## config.mk

```make
export PLATFORM = asap7
export DESIGN_NAME = cache_mem_arbiter
export DESIGN_NICKNAME = d
export VERILOG_FILES = /design/src/rtl/cache_mem_arbiter_pkg.sv /design/src/rtl/cache_mem_arbiter.sv
export SDC_FILE = /design/constraint.sdc
export NUM_CORES = 1
export LEC_CHECK = 0
export ABC_AREA = 1
export BUFFER_PORTS_ARGS = -buffer_cell BUFx2_ASAP7_75t_R
export CORE_AREA = 0.8 0.8 24.6 24.8
export CORNER = WC
export DETAILED_ROUTE_END_ITERATION = 10
export DIE_AREA = 0 0 25.4 25.6
export PLACE_DENSITY = 0.57
export SETUP_SLACK_MARGIN = 40.0
export SYNTH_ARGS = -nofsm -noshare
export SYNTH_HDL_FRONTEND = slang
export SYNTH_SLANG_ARGS = --single-unit
```

## constraint.sdc

```tcl
# times in ps, capacitances in fF
create_clock -name clk_i -period 340 [get_ports clk_i]
set_input_delay 68 -clock clk_i [delete_from_list [all_inputs] [get_ports clk_i]]
set_output_delay 68 -clock clk_i [all_outputs]
set_load 2 [all_outputs]
```

## src/rtl/cache_mem_arbiter_pkg.sv

```systemverilog
// Shared cache definitions: line geometry defaults and the memory-arbiter state encoding.
package cache_mem_arbiter_pkg;

    localparam int unsigned CACHE_ADDR_W = 32;
    localparam int unsigned CACHE_LINE_W = 128;

    typedef enum logic [1:0] {
        ARB_IDLE   = 2'd0,
        ARB_ICACHE = 2'd1,
        ARB_DCACHE = 2'd2,
        ARB_DRAIN  = 2'd3
    } type_arb_states_e;

endpackage

```

## src/rtl/cache_mem_arbiter.sv

```systemverilog
// Round-robin arbiter serialising icache fills and dcache allocates/write-backs onto
// the single main-memory line port; a withdrawn request is drained, never abandoned.
module cache_mem_arbiter
    import cache_mem_arbiter_pkg::*;
#(
    parameter int unsigned ADDR_W = CACHE_ADDR_W,
    parameter int unsigned LINE_W = CACHE_LINE_W
) (
    input  logic              clk_i,
    input  logic              rst_i,
    input  logic              icache2arb_req_i,
    input  logic [ADDR_W-1:0] icache2arb_addr_i,
    output logic              arb2icache_ack_o,
    output logic [LINE_W-1:0] arb2icache_data_o,
    input  logic              dcache2arb_req_i,
    input  logic              dcache2arb_wr_i,
    input  logic [ADDR_W-1:0] dcache2arb_addr_i,
    input  logic [LINE_W-1:0] dcache2arb_wdata_i,
    output logic              arb2dcache_ack_o,
    output logic [LINE_W-1:0] arb2dcache_data_o,
    output logic              arb2mem_req_o,
    output logic              arb2mem_wr_o,
    output logic [ADDR_W-1:0] arb2mem_addr_o,
    output logic [LINE_W-1:0] arb2mem_wdata_o,
    input  logic              mem2arb_ack_i,
    input  logic [LINE_W-1:0] mem2arb_rdata_i
);

    type_arb_states_e  state_ff, state_nxt;
    logic              last_dcache_ff, last_dcache_nxt;
    logic              owner_dcache_ff, owner_dcache_nxt;
    logic              mem_req_nxt, mem_wr_nxt;
    logic [ADDR_W-1:0] mem_addr_nxt;
    logic [LINE_W-1:0] mem_wdata_nxt;
    logic              owner_req;

    // Read data is a straight wire; consumers qualify it with their ack.
    assign arb2icache_data_o = mem2arb_rdata_i;
    assign arb2dcache_data_o = mem2arb_rdata_i;

    assign owner_req = owner_dcache_ff ? dcache2arb_req_i : icache2arb_req_i;

    always_ff @(posedge clk_i) begin
        if (rst_i) begin
            state_ff        <= ARB_IDLE;
            last_dcache_ff  <= 1'b0;
            owner_dcache_ff <= 1'b0;
            arb2mem_req_o   <= 1'b0;
            arb2mem_wr_o    <= 1'b0;
            arb2mem_addr_o  <= '0;
            arb2mem_wdata_o <= '0;
        end else begin
            state_ff        <= state_nxt;
            last_dcache_ff  <= last_dcache_nxt;
            owner_dcache_ff <= owner_dcache_nxt;
            arb2mem_req_o   <= mem_req_nxt;
            arb2mem_wr_o    <= mem_wr_nxt;
            arb2mem_addr_o  <= mem_addr_nxt;
            arb2mem_wdata_o <= mem_wdata_nxt;
        end
    end

    always_comb begin
        state_nxt        = state_ff;
        last_dcache_nxt  = last_dcache_ff;
        owner_dcache_nxt = owner_dcache_ff;
        mem_req_nxt      = arb2mem_req_o;
        mem_wr_nxt       = arb2mem_wr_o;
        mem_addr_nxt     = arb2mem_addr_o;
        mem_wdata_nxt    = arb2mem_wdata_o;
        arb2icache_ack_o = 1'b0;
        arb2dcache_ack_o = 1'b0;

        unique case (state_ff)
            ARB_IDLE: begin
                // On a tie the requester not served last wins.
                if (dcache2arb_req_i && (!icache2arb_req_i || !last_dcache_ff)) begin
                    state_nxt        = ARB_DCACHE;
                    owner_dcache_nxt = 1'b1;
                    mem_req_nxt      = 1'b1;
                    mem_wr_nxt       = dcache2arb_wr_i;
                    mem_addr_nxt     = dcache2arb_addr_i;
                    mem_wdata_nxt    = dcache2arb_wdata_i;
                end else if (icache2arb_req_i) begin
                    state_nxt        = ARB_ICACHE;
                    owner_dcache_nxt = 1'b0;
                    mem_req_nxt      = 1'b1;
                    mem_wr_nxt       = 1'b0;
                    mem_addr_nxt     = icache2arb_addr_i;
                    mem_wdata_nxt    = '0;
                end
            end
            ARB_ICACHE, ARB_DCACHE: begin
                if (mem2arb_ack_i) begin
                    arb2icache_ack_o = (state_ff == ARB_ICACHE);
                    arb2dcache_ack_o = (state_ff == ARB_DCACHE);
                    last_dcache_nxt  = owner_dcache_ff;
                    mem_req_nxt      = 1'b0;
                    state_nxt        = ARB_IDLE;
                end else if (!owner_req) begin
                    state_nxt = ARB_DRAIN;
                end
            end
            ARB_DRAIN: begin
                // Memory cannot be cancelled, so wait out the ack and swallow it.
                if (mem2arb_ack_i) begin
                    last_dcache_nxt = owner_dcache_ff;
                    mem_req_nxt     = 1'b0;
                    state_nxt       = ARB_IDLE;
                end
            end
            default: state_nxt = ARB_IDLE;
        endcase
    end

endmodule

```

==> results.toml <==
[placed_design]
detailed_place.area_um2 = 142
gp_congestion = 0.550
numPortBuffers = 361
pre_cts_worst_setup_slack_ps = 2.80
dpl_hpwl_mm = 2.65

[synthesis]
syn-cell-area_um2 = 129
syn_avg_cell_area_um2 = 0.116
synth.ff_latch_count = 166
synth_cell_type_count = 19
mappedNetlistNets = 1434
share_of_the_yosys_chip_area_belonging_to_registers = 0.377
synth_cells = 1108
yosysWarnings = 1

[critical_path]
cp.required_ps = 443
worst-setup-path-type = "flip-flop to flip-flop"
critical_path.endpoint_type = "flip-flop"
critPathBufInv = 6
worst_ep_arrival_time_ps = 492
worst_path_max_delay_cell = "DFFHQNx1"
critical_path_peak_fanout = 9
critical_path.cell_chain = "BUFx2 -> BUFx3 -> NAND2x2 -> BUFx6f -> NOR2x2 -> BUFx12f -> BUFx6f -> BUFx12f -> AOI22x1 -> NOR2x1"
timing.critical_path.max_delay_family = "buffers and inverters"
critical_path.reg2reg.startpoint = "state_ff[1]"
timing.rr.end = "arb2mem_wr_o"
r2r.worst_path.cells = 10
worst_path_largest_cell_delay_ps = 81
worstSetupStartpointType = "flip-flop"
r2r_slack_ps = -49

[clocking]
cts.sinks = 166
cts-htree-levels = 4
cts_root_buffer = "BUFx8"
clkTransAtPathRegs_ps = 21
clk_path_buf_depth = 2
cts_inserted_buffers = 17
worst_skew_pair.late_latency_ps = 119
cts_tree = "built"

[floorplan]
row_count = 88
start_util = 0.228
boundaryPins = 746
die-area_um2 = 650
core_um2 = 565
fp.dieW_um = 25.4
die_h_um = 25.6

[timing]
maxSlewViolCount = 0
final_period_minus_worst_setup_slack_ps = 389
worst_pin_slew_ps = 143
finClkSkew_ps = 11.4
max_freq_ghz = 2.57
post-route-worst-setup-slack_ps = -49.0
max_slew_margin = 0.552
final_hold_viols = 0
finalCritPeriodShare = 1.14
tns_ps = -5947
final.hold.worst_slack_ps = 3.86
setup_repair_after_global_routing_missed_its_margin = "true"
setup_violations = 167

[grt]
pin_count_of_the_biggest_net_entering_global_routing = 50
grt-ovfl-total = 0
grt.total_usage = 0.0672
first_global_vias = 10574
first_pass_grt_wire_length_mm = 5.43

[drt]
drt-pass1-iter-count = 4
drtIter0Drc = 138
post_detailed_route_drc_marker_count = 0
post_drt_via_cell_ratio = 6.00
wl_per_cell_um = 2.12
drt.antenna.violating_nets = 0
routed_wl_mm = 3.92
num_vias = 11100

[hold_path]
worstHoldPathType = "input pin to flip-flop"
min_delay_worst_endpoint = "arb2mem_wdata_o[0]"
min_delay_path_depth = 4
hp-start = "dcache2arb_wdata_i[0]"

[layout]
final_layout_size_suffix_gt1_frac = 0.566
stdcell_area_um2 = 195
multi_input_comb_area_um2 = 45.9
fillers = 2378
area.growth.synth_to_final_pct = 51.9
n_antenna_cell = 0
finalNetCount = 1988
regArea_um2 = 48.4

[power]
peakVddDrop_mv = 3.76
power.density_nw_per_um2 = 11300
static-leakage-power_uw = 2.91
p_switching_uw = 710
internal-power_uw = 1500
clkPwrFrac = 0.254
switching_share = 0.321
seqPwrFrac = 0.279
power.share.combinational = 0.467

[job]
max-cap-violations = 0

[run_status]
failed_checks = "negative setup slack"
status = "complete, but fails checks"
-- how the worst max path moves through the flow --
stage                                   to  slack (ps)  cells after the start             start
after floorplan              arb2mem_req_o         -22                      7       state_ff[1]
after global placement         state_ff[1]           8                     10  icache2arb_req_i
after detailed placement       state_ff[1]           3                     10  icache2arb_req_i
after CTS                 arb2icache_ack_o         -54                      4       state_ff[0]
after global routing      arb2icache_ack_o         -68                      4       state_ff[0]
final                         arb2mem_wr_o         -49                     10       state_ff[1]
-- cells in the final DEF, fill, tap and decap left out --
cell type	netlist	routed
AND2x2	2	2
AND3x1	3	3
AO21x1	66	65
AO21x2	0	1
AOI211x1	1	1
AOI21x1	34	34
AOI22x1	130	130
BUFx10	0	2
BUFx12f	8	45
BUFx16f	0	16
BUFx2	290	608
BUFx24	0	2
BUFx3	8	120
BUFx4f	3	4
BUFx5	0	2
BUFx6f	8	75
BUFx8	0	2
CKINVDCx5p33	0	1
DFFHQNx1	166	166
INVx1	204	148
INVx2	0	55
INVx3	0	2
INVx5	0	1
INVx6	0	5
NAND2x1	43	42
NAND2x2	1	2
NOR2x1	134	133
NOR2x2	1	2
OA211x2	1	1
OAI21x1	5	5
-- cell usage after synthesis --
| cell type | n | share of area |
|---|---|---|
| BUFx2 | 290 | 0.16 |
| INVx1 | 204 | 0.069 |
| DFFHQNx1 | 166 | 0.38 |
| NOR2x1 | 134 | 0.091 |
| AOI22x1 | 130 | 0.15 |
| AO21x1 | 66 | 0.045 |
| NAND2x1 | 43 | 0.029 |
| AOI21x1 | 34 | 0.031 |
| BUFx12f | 8 | 0.016 |
| BUFx3 | 8 | 0.0054 |
| BUFx6f | 8 | 0.0091 |
| OAI21x1 | 5 | 0.0045 |
| AND3x1 | 3 | 0.0020 |
| BUFx4f | 3 | 0.0027 |
| AND2x2 | 2 | 0.0014 |
| AOI211x1 | 1 | 0.0014 |
| NAND2x2 | 1 | 0.0011 |
| NOR2x2 | 1 | 0.0011 |
| OA211x2 | 1 | 0.00091 |
-- power groups by stage --
stage / logic [uW] / registers (uW) / clock network, uW
finish: 1030 / 616 / 563
global route: 1080 / 619 / 591
CTS: 877 / 615 / 574
detailed placement: 677 / 628 / 0
global placement: 675 / 628 / 0
floorplan: 590 / 627 / 0
-- layout make-up --
| type | instances | area share |
|---|---|---|
| multi-input cells | 421 | 0.235 |
| clock buffers | 24 | 0.0353 |
| inverters | 204 | 0.0499 |
| well taps | 176 | 0.0263 |
| clock inverters | 8 | 0.00552 |
| repair buffers | 852 | 0.400 |
| flip-flops and latches | 166 | 0.248 |
-- through the flow --
stage,cells,total power (uW),util
detailed placement,1390,1310,0.251
global route,1851,2290,0.346
finish,1851,2210,0.346
floorplan,1108,1220,-
global placement,1390,1300,0.251
CTS,1726,2070,0.319
-- state kept, by name, indices dropped and copies added (netlist names) --
| register | count |
|---|---|
| arb2mem_addr_o | 32 |
| arb2mem_req_o | 1 |
| arb2mem_wdata_o | 128 |
| arb2mem_wr_o | 1 |
| last_dcache_ff | 1 |
| owner_dcache_ff | 1 |
| state_ff | 2 |
-- routing by layer --
metal	routed length [um]	part of all wire	track usage	vias up
M1	-	-	-	4294
M2	1340	0.34	0.134	5407
M3	1550	0.39	0.111	691
M4	532	0.14	0.0436	460
M5	311	0.079	0.0259	226
M6	186	0.047	0.0352	22
M7	2	0.00051	0	-
-- timing repair --
action                                 CTS  global route
endpoints found under the hold margin  162            37
gates resized for setup                284           113
setup buffers                          120            76
setup endpoints to repair              328           330
hold buffers                           179            37
cloned                                   5            12
pin swaps                                1             1
-- worst reg2reg max path: stages (launching register included) --
cell	delay [ps]
DFFHQNx1	81
BUFx2	37
BUFx3	28
NAND2x2	18
BUFx6f	27
NOR2x2	31
BUFx12f	44
BUFx6f	40
BUFx12f	26
AOI22x1	23
NOR2x1	19
-- kinds of logic after synthesis --
family	Yosys count	share of synthesized area
buf+inv	521	0.267
compound gates	237	0.230
simple gates	184	0.126
flops	166	0.377
No activity file was read; power rests on OpenSTA's default activity.
